This run uses the ASAP7 PDK with modified .lib files. The gates' delay, capacitance and power values were changed, so the results differ from those of the original ASAP7. The other PDK files (.lef, .gds, wire RC) are unchanged.

$ cat config.mk
export PLATFORM = asap7
export DESIGN_NAME = shreg_load_sequencer
export DESIGN_NICKNAME = d
export VERILOG_FILES = /design/src/rtl/shreg_load_sequencer.sv
export SDC_FILE = /design/constraint.sdc
export NUM_CORES = 1
export LEC_CHECK = 0
export BUFFER_PORTS_ARGS = -buffer_cell BUFx2_ASAP7_75t_R
export CORE_MARGIN = 0.75
export CORE_UTILIZATION = 40
export CORNER = TC
export CTS_CLUSTER_SIZE = 16
export DETAILED_ROUTE_END_ITERATION = 10
export PLACE_DENSITY = 0.68
export REMOVE_ABC_BUFFERS = 1
export SLEW_MARGIN = 5
export SYNTH_ARGS = -nofsm -noshare
export SYNTH_HDL_FRONTEND = slang
export SYNTH_SLANG_ARGS = --single-unit
export TC_NLDM_LIB_FILES = /design/modified/asap7sc7p5t_AO_RVT_TT_nldm_211120.lib /design/modified/asap7sc7p5t_INVBUF_RVT_TT_nldm_220122.lib /design/modified/asap7sc7p5t_OA_RVT_TT_nldm_211120.lib /design/modified/asap7sc7p5t_SIMPLE_RVT_TT_nldm_211120.lib /design/modified/asap7sc7p5t_SEQ_RVT_TT_nldm_220123.lib
$ cat constraint.sdc
# times in ps, capacitances in fF
create_clock -name CLK -period 160 [get_ports CLK]
set_input_delay 8 -clock CLK [delete_from_list [all_inputs] [get_ports CLK]]
set_output_delay 8 -clock CLK [all_outputs]
set_load 3 [all_outputs]
$ cat src/rtl/shreg_load_sequencer.sv
// shreg_load_sequencer
// Arbitrates between two requesters with round-robin priority. It serialises
// the winning parallel word LSB-first onto an external WIDTH-stage right-shift
// register (SERIAL_IN enters the MSB stage). After WIDTH shifts the register
// holds the word, and DONE pulses for one cycle.
//
// Build option: SHREG_SEQ_CLEAR_EN
//   defined   - a CLEAR state pulses CLR for one cycle before each transfer.
//   undefined - no CLEAR state; IDLE goes straight to SHIFT and CLR is tied
//               to 0. Every latency is one cycle shorter. The WIDTH shifts
//               still overwrite every stage, so the loaded word is the same.
//
// state | meaning
// ------+----------------------------------------------------------------
// IDLE  | waiting for a request; the only state in which READY can be 1
// CLEAR | CLR=1 for one cycle (only with SHREG_SEQ_CLEAR_EN)
// SHIFT | SHIFT=1, SERIAL_IN=data[cnt], WIDTH cycles
// HOLD  | DONE=1 for one cycle; the register keeps the word

module shreg_load_sequencer #(
    parameter int WIDTH = 4
) (
    input  logic             CLK,
    input  logic             RST,
    input  logic             REQ0_VALID,
    input  logic [WIDTH-1:0] REQ0_DATA,
    output logic             REQ0_READY,
    input  logic             REQ1_VALID,
    input  logic [WIDTH-1:0] REQ1_DATA,
    output logic             REQ1_READY,
    output logic             SHIFT,
    output logic             SERIAL_IN,
    output logic             CLR,
    output logic             BUSY,
    output logic             DONE,
    output logic             GRANT_ID
);

    localparam int CNT_W = (WIDTH > 1) ? $clog2(WIDTH) : 1;
    localparam logic [CNT_W-1:0] CNT_LAST = CNT_W'(WIDTH - 1);

    typedef enum logic [1:0] {
        S_IDLE  = 2'd0,
        S_CLEAR = 2'd1,
        S_SHIFT = 2'd2,
        S_HOLD  = 2'd3
    } state_t;

    state_t           state_q;
    state_t           state_d;
    logic [CNT_W-1:0] cnt_q;
    logic [WIDTH-1:0] data_q;
    logic             grant_q;
    logic             last_grant_q;

    logic             accept;
    logic             winner;
    logic [WIDTH-1:0] winner_data;

    // Round-robin arbitration. Only IDLE accepts a request; on a tie the
    // requester that did not win last time is served.
    always_comb begin
        accept      = 1'b0;
        winner      = 1'b0;
        winner_data = REQ0_DATA;
        if (state_q == S_IDLE) begin
            accept = REQ0_VALID | REQ1_VALID;
            if (REQ0_VALID && REQ1_VALID) begin
                winner = ~last_grant_q;
            end else if (REQ1_VALID) begin
                winner = 1'b1;
            end else begin
                winner = 1'b0;
            end
        end
        if (winner) begin
            winner_data = REQ1_DATA;
        end
        REQ0_READY = accept & ~winner;
        REQ1_READY = accept & winner;
    end

    // State register. The reset is synchronous and drops any transfer that is
    // in progress.
    always_ff @(posedge CLK) begin
        if (!RST) begin
            state_q <= S_IDLE;
        end else begin
            state_q <= state_d;
        end
    end

    // Next-state logic.
    always_comb begin
        state_d = state_q;
        case (state_q)
            S_IDLE: begin
                if (accept) begin
`ifdef SHREG_SEQ_CLEAR_EN
                    state_d = S_CLEAR;
`else
                    state_d = S_SHIFT;
`endif
                end
            end
            S_CLEAR: begin
                state_d = S_SHIFT;
            end
            S_SHIFT: begin
                if (cnt_q == CNT_LAST) begin
                    state_d = S_HOLD;
                end
            end
            S_HOLD: begin
                state_d = S_IDLE;
            end
            default: begin
                state_d = S_IDLE;
            end
        endcase
    end

    // Datapath: latch the winner's word and identity on accept. Step the bit
    // counter while shifting and stop it at the last bit so that it never
    // wraps inside a transfer.
    always_ff @(posedge CLK) begin
        if (!RST) begin
            cnt_q        <= '0;
            data_q       <= '0;
            grant_q      <= 1'b0;
            last_grant_q <= 1'b1;
        end else if (accept) begin
            cnt_q        <= '0;
            data_q       <= winner_data;
            grant_q      <= winner;
            last_grant_q <= winner;
        end else if ((state_q == S_SHIFT) && (cnt_q != CNT_LAST)) begin
            cnt_q <= cnt_q + 1'b1;
        end
    end

    // Moore output decode from registered state, counter and word.
    always_comb begin
        SHIFT     = (state_q == S_SHIFT);
        SERIAL_IN = (state_q == S_SHIFT) ? data_q[cnt_q] : 1'b0;
`ifdef SHREG_SEQ_CLEAR_EN
        CLR       = (state_q == S_CLEAR);
`else
        CLR       = 1'b0;
`endif
        BUSY      = (state_q != S_IDLE);
        DONE      = (state_q == S_HOLD);
        GRANT_ID  = grant_q;
    end

endmodule

$ cat asap7_excerpts/config.mk
# Some lines of asap7/config.mk
# The design's config.mk overrides what is set with ?=.
export DONT_USE_CELLS          = *x1p*_ASAP7* *xp*_ASAP7*
export DONT_USE_CELLS          += SDF* ICG*
export MIN_ROUTING_LAYER       ?= M2
export MIN_CLK_ROUTING_LAYER   ?= M4
export MAX_ROUTING_LAYER       ?= M7
$ cat asap7_excerpts/tech.lef
# Some lines of asap7/lef/asap7_tech_1x_201209.lef
LAYER M1
  TYPE ROUTING ;
  DIRECTION VERTICAL ;
  PITCH 0.036 ;
  WIDTH 0.018 ;
END M1
LAYER M2
  TYPE ROUTING ;
  DIRECTION HORIZONTAL ;
  WIDTH 0.018 ;
  PITCH 0.045 0.036 ;
END M2
LAYER M3
  TYPE ROUTING ;
  DIRECTION VERTICAL ;
  PITCH 0.036 ;
  WIDTH 0.018 ;
END M3
LAYER M4
  TYPE ROUTING ;
  DIRECTION HORIZONTAL ;
  PITCH 0.048 ;
  WIDTH 0.024 ;
END M4
LAYER M5
  TYPE ROUTING ;
  DIRECTION VERTICAL ;
  PITCH 0.048 ;
  WIDTH 0.024 ;
END M5
LAYER M6
  TYPE ROUTING ;
  DIRECTION HORIZONTAL ;
  PITCH 0.064 ;
  WIDTH 0.032 ;
END M6
LAYER M7
  TYPE ROUTING ;
  DIRECTION VERTICAL ;
  PITCH 0.064 ;
  WIDTH 0.032 ;
  TYPE ROUTING ;
  DIRECTION VERTICAL ;
END M7
# Some lines of asap7/lef/asap7sc7p5t_28_R_1x_220121a.lef
SITE asap7sc7p5t
  CLASS CORE ;
  SIZE 0.054 BY 0.270 ;
END asap7sc7p5t
$ cat asap7_excerpts/setRC.tcl
# Some lines of asap7/setRC.tcl
# Resistance in kohm and capacitance in fF, per um of wire. Final timing uses extracted values instead.
set_layer_rc -layer M2 -resistance 4.62311E-02 -capacitance 1.84542E-01
set_layer_rc -layer M3 -resistance 3.63251E-02 -capacitance 1.53955E-01
set_layer_rc -layer M4 -resistance 2.03083E-02 -capacitance 1.89434E-01
set_layer_rc -layer M5 -resistance 1.93005E-02 -capacitance 1.71593E-01
set_layer_rc -layer M6 -resistance 1.18619E-02 -capacitance 1.76146E-01
set_layer_rc -layer M7 -resistance 1.25311E-02 -capacitance 1.47030E-01
set_wire_rc -signal -resistance 3.23151E-02 -capacitance 1.73323E-01
set_wire_rc -clock -resistance 5.13971E-02 -capacitance 1.44549E-01
$ cat asap7_excerpts/modified/cells.lib
/* Modified .lib (not the original ASAP7 values) */
/* Excerpt of the modified library that the flow read. Cells: for some kinds of gate, the type with
   the most instances after synthesis of run 1. Some cells of the worst setup path after synthesis
   of run 1 are included. Delay tables are given for some arcs of that path, cut to the rows and
   columns near its slews and loads. Of an arc's conditions, only those that set its delay on the
   path are kept. Further tables are examples, with their first few index points only. Units and
   nominal conditions, the same in each file, are given once. Other cells, attributes and tables are
   omitted. */
/* /design/modified/asap7sc7p5t_AO_RVT_TT_nldm_211120.lib (modified) */
library (asap7sc7p5t_AO_RVT_TT_nldm_211120) {
  delay_model : table_lookup;
  capacitive_load_unit (1,ff);
  leakage_power_unit : "1pW";
  time_unit : "1ps";
  voltage_unit : "1V";
  nom_voltage : 0.7;
  lu_table_template (delay_template_7x7_x1) {
    variable_1 : input_net_transition;
    variable_2 : total_output_net_capacitance;
  }
  cell (AO21x1_ASAP7_75t_R) {
    area : 0.08748;
    leakage_power () {
      value : 127.4;
    }
    pin (Y) {
      direction : output;
      function : "(A1 * A2) + (B)";
      max_capacitance : 46.08;
      timing () {
        related_pin : "A1";
        timing_sense : positive_unate;
        timing_type : combinational;
        cell_rise (delay_template_7x7_x1) {
          index_1 ("5, 10, 20");
          index_2 ("0.72, 1.44");
          values ( \
            "14.4725, 17.3131", \
            "15.4342, 18.2734", \
            "17.2006, 20.0428" \
          );
        }
      }
    }
    pin (A1) {
      direction : input;
      capacitance : 0.478181;
    }
    pin (A2) {
      direction : input;
      capacitance : 0.490217;
    }
    pin (B) {
      direction : input;
      capacitance : 0.490834;
    }
  }
}
/* /design/modified/asap7sc7p5t_INVBUF_RVT_TT_nldm_220122.lib (modified) */
library (asap7sc7p5t_INVBUF_RVT_TT_nldm_211120) {
  lu_table_template (delay_template_7x7_x1) {
    variable_1 : input_net_transition;
    variable_2 : total_output_net_capacitance;
  }
  cell (BUFx2_ASAP7_75t_R) {
    area : 0.0729;
    leakage_power () {
      value : 85.9484;
    }
    pin (Y) {
      direction : output;
      function : "A";
      max_capacitance : 92.16;
      timing () {
        related_pin : "A";
        timing_sense : positive_unate;
        timing_type : combinational;
        cell_fall (delay_template_7x7_x1) {
          index_1 ("10, 20, 40");
          index_2 ("1.44, 2.88, 5.76, 11.52");
          values ( \
            "23.379, 26.9407, 33.0462, 44.2735", \
            "27.6478, 31.1102, 37.138, 48.4836", \
            "35.1147, 38.7691, 44.8986, 56.1711" \
          );
        }
      }
    }
    pin (A) {
      direction : input;
      capacitance : 0.518251;
    }
  }
  cell (INVx1_ASAP7_75t_R) {
    area : 0.04374;
    leakage_power () {
      value : 47.5777;
    }
    pin (Y) {
      direction : output;
      function : "!A";
      max_capacitance : 46.08;
      timing () {
        related_pin : "A";
        timing_sense : negative_unate;
        timing_type : combinational;
        cell_rise (delay_template_7x7_x1) {
          index_1 ("5, 10, 20");
          index_2 ("0.72, 1.44, 2.88");
          values ( \
            "5.80201, 8.26665, 13.0834", \
            "7.30746, 9.75736, 14.5428", \
            "9.73829, 12.8256, 17.7783" \
          );
        }
      }
    }
    pin (A) {
      direction : input;
      capacitance : 0.440149;
    }
  }
}
/* /design/modified/asap7sc7p5t_OA_RVT_TT_nldm_211120.lib (modified) */
library (asap7sc7p5t_OA_RVT_TT_nldm_211120) {
  lu_table_template (delay_template_7x7_x1) {
    variable_1 : input_net_transition;
    variable_2 : total_output_net_capacitance;
  }
  power_lut_template (power_template_7x7_x1) {
    variable_1 : input_transition_time;
    variable_2 : total_output_net_capacitance;
  }
  cell (OA211x2_ASAP7_75t_R) {
    area : 0.11664;
    leakage_power () {
      value : 169.537;
    }
    pin (Y) {
      direction : output;
      function : "(A1 * B * C) + (A2 * B * C)";
      max_capacitance : 92.16;
      internal_power () {
        related_pin : "C";
        when : "(!A1 * A2 * B)";
        rise_power (power_template_7x7_x1) {
          index_1 ("5, 10, 20");
          index_2 ("1.44, 2.88, 5.76");
          values ( \
            "0.273676, 0.282666, 0.294152", \
            "0.27081, 0.280002, 0.292276", \
            "0.268769, 0.277255, 0.288792" \
          );
        }
      }
    }
    pin (A1) {
      direction : input;
      capacitance : 0.380712;
    }
    pin (A2) {
      direction : input;
      capacitance : 0.403188;
    }
    pin (B) {
      direction : input;
      capacitance : 0.307173;
    }
    pin (C) {
      direction : input;
      capacitance : 0.315474;
    }
  }
  cell (OAI21x1_ASAP7_75t_R) {
    area : 0.11664;
    pin (Y) {
      direction : output;
      function : "(!A1 * !A2) + (!B)";
      max_capacitance : 46.08;
      timing () {
        related_pin : "B";
        timing_sense : negative_unate;
        timing_type : combinational;
        when : "(!A1 * A2)";
        cell_fall (delay_template_7x7_x1) {
          index_1 ("5, 10");
          index_2 ("1.44, 2.88");
          values ( \
            "8.73172, 12.2403", \
            "9.9813, 13.5255" \
          );
        }
      }
    }
    pin (A1) {
      direction : input;
      capacitance : 0.867672;
    }
    pin (A2) {
      direction : input;
      capacitance : 0.742948;
    }
    pin (B) {
      direction : input;
      capacitance : 0.975538;
    }
  }
}
/* /design/modified/asap7sc7p5t_SIMPLE_RVT_TT_nldm_211120.lib (modified) */
library (asap7sc7p5t_SIMPLE_RVT_TT_nldm_211120) {
  lu_table_template (delay_template_7x7_x1) {
    variable_1 : input_net_transition;
    variable_2 : total_output_net_capacitance;
  }
  power_lut_template (power_template_7x7_x1) {
    variable_1 : input_transition_time;
    variable_2 : total_output_net_capacitance;
  }
  cell (AND2x2_ASAP7_75t_R) {
    area : 0.08748;
    leakage_power () {
      value : 104.85;
    }
    pin (Y) {
      direction : output;
      function : "(A * B)";
      max_capacitance : 92.16;
    }
    pin (A) {
      direction : input;
      capacitance : 0.497826;
    }
    pin (B) {
      direction : input;
      capacitance : 0.542112;
    }
  }
  cell (AND2x4_ASAP7_75t_R) {
    area : 0.1458;
    pin (Y) {
      direction : output;
      function : "(A * B)";
      max_capacitance : 184.32;
      timing () {
        related_pin : "B";
        timing_sense : positive_unate;
        timing_type : combinational;
        cell_rise (delay_template_7x7_x1) {
          index_1 ("20, 40, 80, 160");
          index_2 ("2.88, 5.76, 11.52");
          values ( \
            "16.364, 18.8637, 23.26", \
            "19.7908, 22.3532, 26.8199", \
            "24.3425, 26.9302, 31.3376", \
            "30.2651, 32.9936, 37.5001" \
          );
        }
      }
    }
    pin (A) {
      direction : input;
      capacitance : 1.0535;
    }
    pin (B) {
      direction : input;
      capacitance : 1.01601;
    }
  }
  cell (AND4x2_ASAP7_75t_R) {
    area : 0.11664;
    pin (Y) {
      direction : output;
      function : "(A * B * C * D)";
      max_capacitance : 92.16;
      timing () {
        related_pin : "D";
        timing_sense : positive_unate;
        timing_type : combinational;
        cell_rise (delay_template_7x7_x1) {
          index_1 ("10, 20, 40");
          index_2 ("1.44, 2.88");
          values ( \
            "25.7581, 29.0685", \
            "26.8638, 30.1814", \
            "28.7863, 32.1053" \
          );
        }
      }
    }
    pin (A) {
      direction : input;
      capacitance : 0.611925;
    }
    pin (B) {
      direction : input;
      capacitance : 0.56769;
    }
    pin (C) {
      direction : input;
      capacitance : 0.565143;
    }
    pin (D) {
      direction : input;
      capacitance : 0.58279;
    }
  }
  cell (NAND2x1_ASAP7_75t_R) {
    area : 0.08748;
    leakage_power () {
      value : 62.9525;
    }
    pin (Y) {
      direction : output;
      function : "(!A) + (!B)";
      max_capacitance : 46.08;
      timing () {
        related_pin : "B";
        timing_sense : negative_unate;
        timing_type : combinational;
        cell_rise (delay_template_7x7_x1) {
          index_1 ("10, 20, 40");
          index_2 ("0.72, 1.44");
          values ( \
            "10.7717, 13.9587", \
            "14.1069, 17.7867", \
            "18.8425, 23.863" \
          );
        }
      }
      internal_power () {
        related_pin : "B";
        rise_power (power_template_7x7_x1) {
          index_1 ("5, 10, 20");
          index_2 ("0.72, 1.44");
          values ( \
            "0.308293, 0.320557", \
            "0.296165, 0.305773", \
            "0.284166, 0.291477" \
          );
        }
      }
    }
    pin (A) {
      direction : input;
      capacitance : 0.831754;
    }
    pin (B) {
      direction : input;
      capacitance : 0.831878;
    }
  }
  cell (NOR2x1_ASAP7_75t_R) {
    area : 0.08748;
    leakage_power () {
      value : 68.1121;
    }
    pin (Y) {
      direction : output;
      function : "(!A * !B)";
      max_capacitance : 46.08;
      timing () {
        related_pin : "A";
        timing_sense : negative_unate;
        timing_type : combinational;
        cell_rise (delay_template_7x7_x1) {
          index_1 ("5, 10, 20");
          index_2 ("0.72, 1.44, 2.88");
          values ( \
            "9.68598, 12.614, 18.3823", \
            "11.2552, 14.2064, 20.0046", \
            "13.7466, 17.0305, 22.8599" \
          );
        }
      }
    }
    pin (A) {
      direction : input;
      capacitance : 0.86117;
    }
    pin (B) {
      direction : input;
      capacitance : 0.874775;
    }
  }
  cell (OR3x1_ASAP7_75t_R) {
    area : 0.08748;
    leakage_power () {
      value : 79.0292;
    }
    pin (Y) {
      direction : output;
      function : "(A) + (B) + (C)";
      max_capacitance : 46.08;
      timing () {
        related_pin : "A";
        timing_sense : positive_unate;
        timing_type : combinational;
        cell_rise (delay_template_7x7_x1) {
          index_1 ("5, 10");
          index_2 ("0.72, 1.44, 2.88");
          values ( \
            "10.3777, 12.7647, 17.3009", \
            "11.6847, 14.0672, 18.6106" \
          );
        }
      }
    }
    pin (A) {
      direction : input;
      capacitance : 0.431802;
    }
    pin (B) {
      direction : input;
      capacitance : 0.403735;
    }
    pin (C) {
      direction : input;
      capacitance : 0.403944;
    }
  }
  cell (TIELOx1_ASAP7_75t_R) {
    area : 0.04374;
    leakage_power () {
      value : 0.827795;
    }
    pin (L) {
      direction : output;
      function : "0";
    }
  }
}
/* /design/modified/asap7sc7p5t_SEQ_RVT_TT_nldm_220123.lib (modified) */
library (asap7sc7p5t_SEQ_RVT_TT_nldm_220123) {
  lu_table_template (delay_template_7x7) {
    variable_1 : input_net_transition;
    variable_2 : total_output_net_capacitance;
  }
  power_lut_template (passive_power_template_7x1) {
    variable_1 : input_transition_time;
  }
  cell (DFFHQNx1_ASAP7_75t_R) {
    area : 0.2916;
    leakage_power () {
      value : 183.79;
    }
    pin (QN) {
      direction : output;
      function : "IQN";
      max_capacitance : 46.08;
      timing () {
        related_pin : "CLK";
        timing_sense : non_unate;
        timing_type : rising_edge;
        cell_rise (delay_template_7x7) {
          index_1 ("5, 10");
          index_2 ("2.88, 5.76");
          values ( \
            "59.098, 72.2725", \
            "60.8135, 73.9863" \
          );
        }
      }
    }
    pin (CLK) {
      direction : input;
      capacitance : 0.41302;
      internal_power () {
        when : "(!D * !QN)";
        fall_power (passive_power_template_7x1) {
          index_1 ("5, 10");
          values ( \
            "0.608267, 0.604629" \
          );
        }
      }
    }
    pin (D) {
      direction : input;
      capacitance : 0.486175;
    }
    ff (IQN,IQNN) {
      clocked_on : "CLK";
      next_state : "!D";
    }
  }
}
(results with the modified .lib)
---- Word level (Yosys, flattened, before mapping) ----
Cells that the tools add are included.
Widths: inputs -> output; s select.
cells by class
  $add $sub $neg .......................... 1
  multiply operators ...................... 0
  divide/modulo/power cells ............... 0
  magnitude comparators ................... 1
  equality and inequality tests ........... 7
  shifts and indexed selects .............. 0
  multiplexer cells ....................... 11
  bitwise gates (word level) .............. 6
  reduce and logical (&&, ||, !) cells .... 6
operator list
  kind                 count
  $pmux 2 s4           1
  $eq 2x2->1 const B   3
  $mux 1               6
  $mux 2               2
  $mux 4               1
  $ne 2x2->1 const B   2
  $lt 2x3->1 const B   1
  $not 1->1            3
  $add 2x1->2 const B  1
  $and 1x1->1          2
  $bmux 1 s2           1
  $eq 2x1->1 const B   1
  $logic_and 1x1->1    2
  $logic_not 2->1      1
  $ne 2x1->1 const B   1
  $reduce_and 2->1     1
  $reduce_bool 2->1    1
  $reduce_or 2->1      1
  $or 1x1->1           1
word-level totals
  bits in registers ....................... 10
  latch bits .............................. 0
  memory bits (writable) .................. 0
  ROM bits ................................ 0
  input port bits ......................... 12
  logic and storage cells ................. 37
  memories kept ........................... 0

---- Longest topological paths before layout ----
Gate-level depths: netlist of run 1.
  depth in word-level cells ............... 5
  gate-level depth with buffers ........... 5
  mapped depth without buffers ............ 4

---- Least setup slack after synthesis of run 1 ----
No wires, ideal clock.
  path type ............................... reg2reg
  start point ............................. register state_q[0]
  end point ............................... register data_q[0]
  library setup time ...................... 17.6 ps
  arrival time ............................ 160.8 ps
  data required time ...................... 142.4 ps
  slack ................................... -18.4 ps
  stages on the path, launching flop included .. 6
  path buffers ............................ 1
  cell sequence ........................... DFFHQNx1 AND2x4 OAI21x1 BUFx2 NAND2x1 AND4x2
on the way
  cells in the longest elaborated chain, start to end .. 3
  elaborated cells on any way between the ends .. 4
  those cells by class .................... mux: 3; reduce/logical: 1
RTL lines
  what                      RTL line  source
  start: declaration        49        state_t state_q;
  start signal: assignment  89        state_q <= state_d;
  $logic_not 2->1 *         66        if (state_q == S_IDLE) begin
  $mux 1                    66
  $mux 4                    76        if (winner) begin
  end signal: assignment    134       data_q <= winner_data;
  end: declaration          52        logic [WIDTH-1:0] data_q;
Every way passes the cells marked *; elsewhere a longest branch is shown, timed or not.
A chain may end at the register's enable or synchronous reset.

---- Worst setup path in the final report of run 1 ----
  start point ............................. register cnt_q[0]
  end point ............................... output port SERIAL_IN
on the way
  cells in the longest elaborated chain, start to end .. 3
RTL lines
  what                          RTL line  source
  start: declaration            51        logic [CNT_W-1:0] cnt_q;
  start signal: assignment      138       cnt_q <= cnt_q + 1'b1;
  $bmux 1 s2                    145       SERIAL_IN = (state_q == S_SHIFT) ? data_q[cnt_q] : 1'b0;
  $mux 1 (not written as such)  145
  $mux 1                        145
  end: declaration              32        output logic SERIAL_IN,
No other way between the ends. The select of a mux whose other input is x is not followed.

---- The excerpt's cells in the synthesized netlist of run 1 ----
cells by type
  cell type                     count  total area (µm²)
  DFFHQNx1                      10     2.916
  INVx1                         7      0.306
  OA211x2                       5      0.583
  NAND2x1                       5      0.437
  OR3x1                         5      0.437
  BUFx2                         5      0.364
  AND2x2                        4      0.350
  OAI21x1                       3      0.350
  AND4x2                        2      0.233
  AND2x4                        1      0.146
  AO21x1                        1      0.087
  NOR2x1                        1      0.087
  TIELOx1                       1      0.044
  types not in the excerpt (7)  17     1.750
  total                         67     8.092

---- Cell delays on the worst setup path before layout of run 1 ----
No wires, ideal clock.
launch
  path type ............................... reg2reg
  launch clock arrival .................... 0.0 ps
arcs
  cell type  arc      edge in and out  input slew (ps)  fanout  load (fF)  cell delay (ps)  output arrival (ps)
  DFFHQNx1   CLK->QN  rise->rise       0.0              5       3.40       59.8             59.8
  AND2x4     B->Y     rise->rise       41.0             4       2.98       20.0             79.8
  OAI21x1    B->Y     rise->fall       8.9              3       1.47       9.8              89.6
  BUFx2      A->Y     fall->fall       12.4             10      5.01       32.5             122.0
  NAND2x1    B->Y     fall->rise       24.6             1       0.58       14.4             136.5
  AND4x2     D->Y     rise->rise       17.2             1       0.49       24.4             160.8
at the end point
  arrival time ............................ 160.8 ps
  data required time ...................... 142.4 ps
  slack ................................... -18.4 ps

(results with the modified .lib)
==> impl_metrics.env, run 1 <==
export IMPL_dr_max_layer_used="M5"
export IMPL_slowest_stage="DFFHQNx1"
export IMPL_violations="negative setup slack"
export IMPL_clockBufferDepth=2
export IMPL_grt_pass1_vias=730
export IMPL_critPathKind="reg -> out"
export IMPL_tightestPinTransition_ps=41.0
export IMPL_crit_fanout=5
export IMPL_drv_cap=0
export IMPL_finalCriticalPeriod_ps=204
export IMPL_tritoncts="done"
export IMPL_crit_family="flip-flops"
export IMPL_slew_headroom_pct=87.2
export IMPL_fin_util_pct=65.4
export IMPL_area_growth_pct=56.4
export IMPL_slew_violations=0
export IMPL_dr_wl_m3_um=93
export IMPL_cts_root_buffer="BUFx2"
export IMPL_core_um2=19.4
export IMPL_grt_pass1_wl_um=294
export IMPL_dpl_cell_count=112
export IMPL_syn_inst=67
export IMPL_worst_hold_slack_ps=6.92
export IMPL_synth_cell_types=20
export IMPL_ys_ff_latch=10
export IMPL_die_area_um2=36.0
export IMPL_crit_path_start_kind="flip-flop"
export IMPL_cts_sinks=10
export IMPL_status="complete, but fails checks"
export IMPL_power_mw=0.257
export IMPL_m4WireLength_um=18
export IMPL_crit_chain="NAND2x1, OA211x2, OA21x2, BUFx6f"
export IMPL_dr_pass1_iters=2
export IMPL_grtUsageTotal_pct=6.89
export IMPL_power_density_mw_per_mm2=20300
export IMPL_via_per_inst=5.43
export IMPL_post_route_period_util_pct=128
export IMPL_worstSetupEndpointType="output port"
export IMPL_hold_viol=0
export IMPL_finalSetupTns_ps=-337
export IMPL_final_setup_viol_count=15
export IMPL_crit_arrival_ps=196
export IMPL_h_tree_depth=1
export IMPL_drtAntennaViolNets=0
export IMPL_io_buffers=18
export IMPL_synth_area_um2=8.09
export IMPL_fmax_ghz=4.90
export IMPL_grt_max_degree=10
export IMPL_via_count=728
export IMPL_routed_wl_um=184
export IMPL_ys_warnings_count=1
export IMPL_drc=0
export IMPL_cp_slowest_stage_delay_ps=66
export IMPL_clkLatencyLatePin_ps=46
export IMPL_yosysSeqAreaShare_pct=36.0
export IMPL_rsz0062_at_grt="yes"
export IMPL_fin_ws_ps=-44.1
export IMPL_drive_above_1_share_pct=61.8
export IMPL_drt_m2_wl_um=68
export IMPL_path_buf_inv=1
export IMPL_nets=115
export IMPL_p_leak_nw=8.97
export IMPL_routedWlPerCell_um=1.37
export IMPL_skew_ps=2.04
export IMPL_hold_class="in -> reg"
export IMPL_crit_required_ps=152
export IMPL_gp_congestion=0.499
export IMPL_vdd_drop_max_mv=9.52
export IMPL_gr_total_overflow=0
export IMPL_start_util_pct=41.8
export IMPL_die_w_um=6.00
export IMPL_clkSlewWorstSetupHoldPaths_ps=23
export IMPL_dp_hpwl_um=108
export IMPL_fp_dieH_um=6.00
export IMPL_cts_buffers=3
export IMPL_antenna_cells=0
export IMPL_drtIter0Drc=9
export IMPL_postSynthAreaPerCell_um2=0.121
export IMPL_rows=16
export IMPL_io_pins=20
export IMPL_fin_cells=134
cell usage after synthesis:
| cell | instances | share of area [%] |
|---|---|---|
| DFFHQNx1 | 10 | 36 |
| INVx3 | 1 | 0.90 |
| BUFx2 | 5 | 4.5 |
| NAND2x1 | 5 | 5.4 |
| OA21x2 | 5 | 6.3 |
| OR4x1 | 4 | 5.0 |
| AND4x2 | 2 | 2.9 |
| AND3x1 | 2 | 2.2 |
| AO21x1 | 1 | 1.1 |
| BUFx6f | 2 | 3.6 |
| OR2x2 | 1 | 1.1 |
| TIELOx1 | 1 | 0.54 |
| AND3x2 | 2 | 2.5 |
| OR3x1 | 5 | 5.4 |
| AND2x2 | 4 | 4.3 |
| INVx1 | 7 | 3.8 |
| AND2x4 | 1 | 1.8 |
| NOR2x1 | 1 | 1.1 |
| OA211x2 | 5 | 7.2 |
| OAI21x1 | 3 | 4.3 |
where the power goes:
part / internal (mW) / total [mW] / switching (mW)
combinational: 0.0561 / 0.0796 / 0.0236
clock: 0.0641 / 0.0897 / 0.0256
sequential: 0.0846 / 0.0880 / 0.00347
total: 0.205 / 0.257 / 0.0526
layout make-up:
| class | count | area [um^2] |
|---|---|---|
| timing repair buffer | 37 | 3.57 |
| tap | 32 | 0.933 |
| fill | 100 | 6.71 |
| tie | 1 | 0.0437 |
| multi-input combinational | 42 | 4.39 |
| inverter | 8 | 0.408 |
| sequential | 10 | 2.92 |
| clock buffer | 4 | 0.394 |
through the flow:
step | setup WS (ps) | instance area [um^2]
2_1_floorplan | -6.52 | 7.44
3_3_place_gp | 1.84 | 9.86
3_5_place_dp | -1.54 | 9.86
4_1_cts | -44.5 | 12.1
5_1_grt | -50.0 | 12.7
6_report | -44.1 | 12.7
cells by family after synthesis:
| logic type | share of synthesized area [%] |
|---|---|
| AND/OR/NAND/NOR | 31.7 |
| buffers and inverters | 12.8 |
| AO/OA/AOI/OAI | 18.9 |
| flip-flops | 36.0 |
| other | 0.541 |
metal layers:
| layer | track usage, % | up-vias |
|---|---|---|
| M1 | - | 295 |
| M2 | 11.9 | 373 |
| M3 | 15.4 | 47 |
| M4 | 4.88 | 13 |
| M5 | 1.14 | 0 |
| M6 | 0 | 0 |
| M7 | 0 | - |
sequential cells by signal (all words and copies together) (netlist names):
signal and flops:
GRANT_ID 1, cnt_q 2, data_q 4, last_grant_q 1, state_q 2
worst register-to-register path: cells and delay by family, from the launching register on:
kind / cells / stage delay, ps
flops: 1 / 64
simple gates: 3 / 61
buf+inv: 2 / 35
compound gates: 1 / 16
placed cells by master, fill, tap and decap left out:
cell type  instances
BUFx3              5
OR3x1              5
AND3x1             1
TIELOx1            1
NOR2x1             1
AND2x4             2
DFFHQNx1          10
AND3x2             2
INVx5              1
BUFx8              1
AND4x2             2
AND3x4             1
OR2x2              1
OR4x1              4
OA21x2             5
OAI21x1            4
AND2x2             3
NAND2x1            5
INVx1              7
AO21x1             1
BUFx6f            11
BUFx2             24
OA211x2            5
repair_timing:
action                                  in CTS  in global routing
pin swaps                                   10                  7
resized for setup                           22                  9
endpoints found under the setup margin       8                 16
cloned                                       1                  0
hold buffers                                 9                  0
setup buffers                                6                  2
endpoints found under the hold margin        7                  0
path summary, 6_finish.rpt:
| check | slack, ps | depth (start not counted) | from | to |
|---|---|---|---|---|
| hold reg to reg | 63 | 2 | cnt_q[1] | state_q[0] |
| setup / recovery | -44 | 4 | cnt_q[0] | SERIAL_IN |
| hold / removal | 7 | 3 | RST | data_q[2] |
| setup reg to reg | -27 | 6 | state_q[1] | data_q[0] |
(Power assumes the default switching activity.)
==> inputs of run 2 (changes only) <==
- CELL_PAD_IN_SITES_DETAIL_PLACEMENT: default -> 1
- CELL_PAD_IN_SITES_GLOBAL_PLACEMENT: default -> 1
- CORE_UTILIZATION: 40 -> 34
- PLACE_DENSITY: 0.68 -> 0.75
- TNS_END_PERCENT: default -> 50
(results with the modified .lib)
==> run 2 against run 1 <==
Compared with the run above:
- the flow still finishes with violations (negative setup slack)
- worst setup slack got worse by 0.35 ps
- clock-buffer cell count unchanged
- cell area decreased by 3.9%
- fmax decreased by 0.17%
- sequential power about the same
==> impl_metrics.env, run 2 (synthesized netlist as in run 1, its figures left out) <==
export IMPL_nets=112
export IMPL_fin_ws_ps=-44.4
export IMPL_core_um2=22.3
export IMPL_clockBufferDepth=2
export IMPL_start_util_pct=36.3
export IMPL_gp_congestion=0.485
export IMPL_die_w_um=6.38
export IMPL_clkSlewWorstSetupHoldPaths_ps=23
export IMPL_tritoncts="done"
export IMPL_rows=17
export IMPL_grtUsageTotal_pct=6.21
export IMPL_largest_register_ffs=4
export IMPL_io_buffers=18
export IMPL_via_count=716
export IMPL_layout_commonest_cell="BUFx2"
export IMPL_dr_pass1_iters=2
export IMPL_gr_total_overflow=0
export IMPL_grt_pass1_wl_um=318
export IMPL_regMostFlops="data_q"
export IMPL_crit_arrival_ps=196
export IMPL_fin_util_pct=54.5
export IMPL_slew_violations=0
export IMPL_reg_top3="data_q (4), cnt_q (2), state_q (2)"
export IMPL_reg2reg_slack_ps=-19
export IMPL_violations="negative setup slack"
export IMPL_drtIter0Drc=7
export IMPL_via_per_inst=5.38
export IMPL_endpoint="SERIAL_IN"
export IMPL_drive_above_1_share_pct=59.6
export IMPL_routed_wl_um=204
export IMPL_routedWlPerCell_um=1.53
export IMPL_dp_slack_ps=-0.254
export IMPL_dp_hpwl_um=118
export IMPL_drv_cap=0
export IMPL_h_tree_depth=1
export IMPL_grt_pass1_vias=733
export IMPL_vdd_drop_max_mv=4.90
export IMPL_cts_sinks=10
export IMPL_r2r_end="data_q[2]"
export IMPL_drtAntennaViolNets=0
export IMPL_area_growth_pct=50.3
export IMPL_tightestPinTransition_ps=43.0
export IMPL_post_route_period_util_pct=128
export IMPL_worstSetupEndpointType="output port"
export IMPL_final_setup_viol_count=14
export IMPL_fmax_ghz=4.89
export IMPL_finalCriticalPeriod_ps=204
export IMPL_crit_fanout=5
export IMPL_status="complete, but fails checks"
export IMPL_p_leak_nw=8.33
export IMPL_rsz0062_at_grt="yes"
export IMPL_final_cell_mix="BUFx2 (24), DFFHQNx1 (10), BUFx6f (8)"
export IMPL_antenna_cells=0
export IMPL_hold_viol=0
export IMPL_die_area_um2=40.7
export IMPL_crit_reg2reg_launch="state_q[1]"
export IMPL_fp_dieH_um=6.38
export IMPL_rr_worst_depth=5
export IMPL_crit_required_ps=152
export IMPL_cts_root_buffer="BUFx2"
export IMPL_cts_buffers=3
export IMPL_clkLatencyLatePin_ps=46
export IMPL_io_pins=20
export IMPL_grt_max_degree=13
export IMPL_crit_path_start_kind="flip-flop"
export IMPL_skew_ps=3.18
export IMPL_hold_class="in -> reg"
export IMPL_critPathKind="reg -> out"
export IMPL_drc=0
export IMPL_slew_headroom_pct=86.6
export IMPL_startpoint="cnt_q[0]"
export IMPL_power_density_mw_per_mm2=20800
## run 2: layout make-up
cell class / instances / area (um^2)
fillers: 177 / 10.1
repair buffers: 34 / 3.13
clock buffers: 4 / 0.394
tie cells: 1 / 0.0437
inverters: 8 / 0.408
well taps: 34 / 0.991
multi-input cells: 42 / 4.27
flip-flops and latches: 10 / 2.92
## run 2: where the power goes
part / total [mW] / switching, mW / internal (mW)
combinational: 0.0757 / 0.0236 / 0.0522
sequential: 0.0881 / 0.00352 / 0.0846
clock: 0.0890 / 0.0249 / 0.0641
total: 0.253 / 0.0520 / 0.201
## run 2: worst min path at each step
stage	from	to	slack, ps	depth (start not counted)
2_1_floorplan	RST	state_q[0]	6	1
3_3_place_gp	RST	state_q[0]	41	2
3_5_place_dp	RST	state_q[0]	40	2
4_1_cts	RST	state_q[0]	7	3
5_1_grt	RST	state_q[0]	10	3
6_report	RST	state_q[0]	11	3
## run 2: per-stage QoR
stage | instances | hold slack (ps) | power (mW) | setup TNS (ps) | cell area, um^2
after floorplan | 60 | 6.49 | 0.126 | -13.0 | 7.44
after global placement | 114 | 40.7 | 0.143 | 0 | 9.91
after detailed placement | 114 | 40.4 | 0.143 | -0.412 | 9.91
after CTS | 131 | 7.16 | 0.248 | -281 | 11.9
after global routing | 133 | 9.65 | 0.258 | -351 | 12.2
final | 133 | 10.6 | 0.253 | -272 | 12.2
## run 2: repair_timing
item                                    in CTS  in global routing
hold buffers                                 9                  0
gates cloned                                 0                  1
resized for setup                           21                  3
setup buffers                                4                  1
pin swaps                                    6                  7
hold endpoints to repair                     7                  0
endpoints found under the setup margin       7                 15
## run 2: critical path, stage by stage, from the launching register on
cell and delay (ps):
DFFHQNx1 67, NAND2x1 13, OA211x2 29, OA21x2 21
BUFx6f 20
## run 2: metal layers
layer / global-route usage [%] / vias up / wire length, um
M1: - / 289 / -
M5: 2.13 / 0 / 5
M4: 2.78 / 10 / 16
M6: 0 / 0 / 0
M2: 12.1 / 375 / 79
M7: 0 / - / 0
M3: 13.2 / 42 / 102
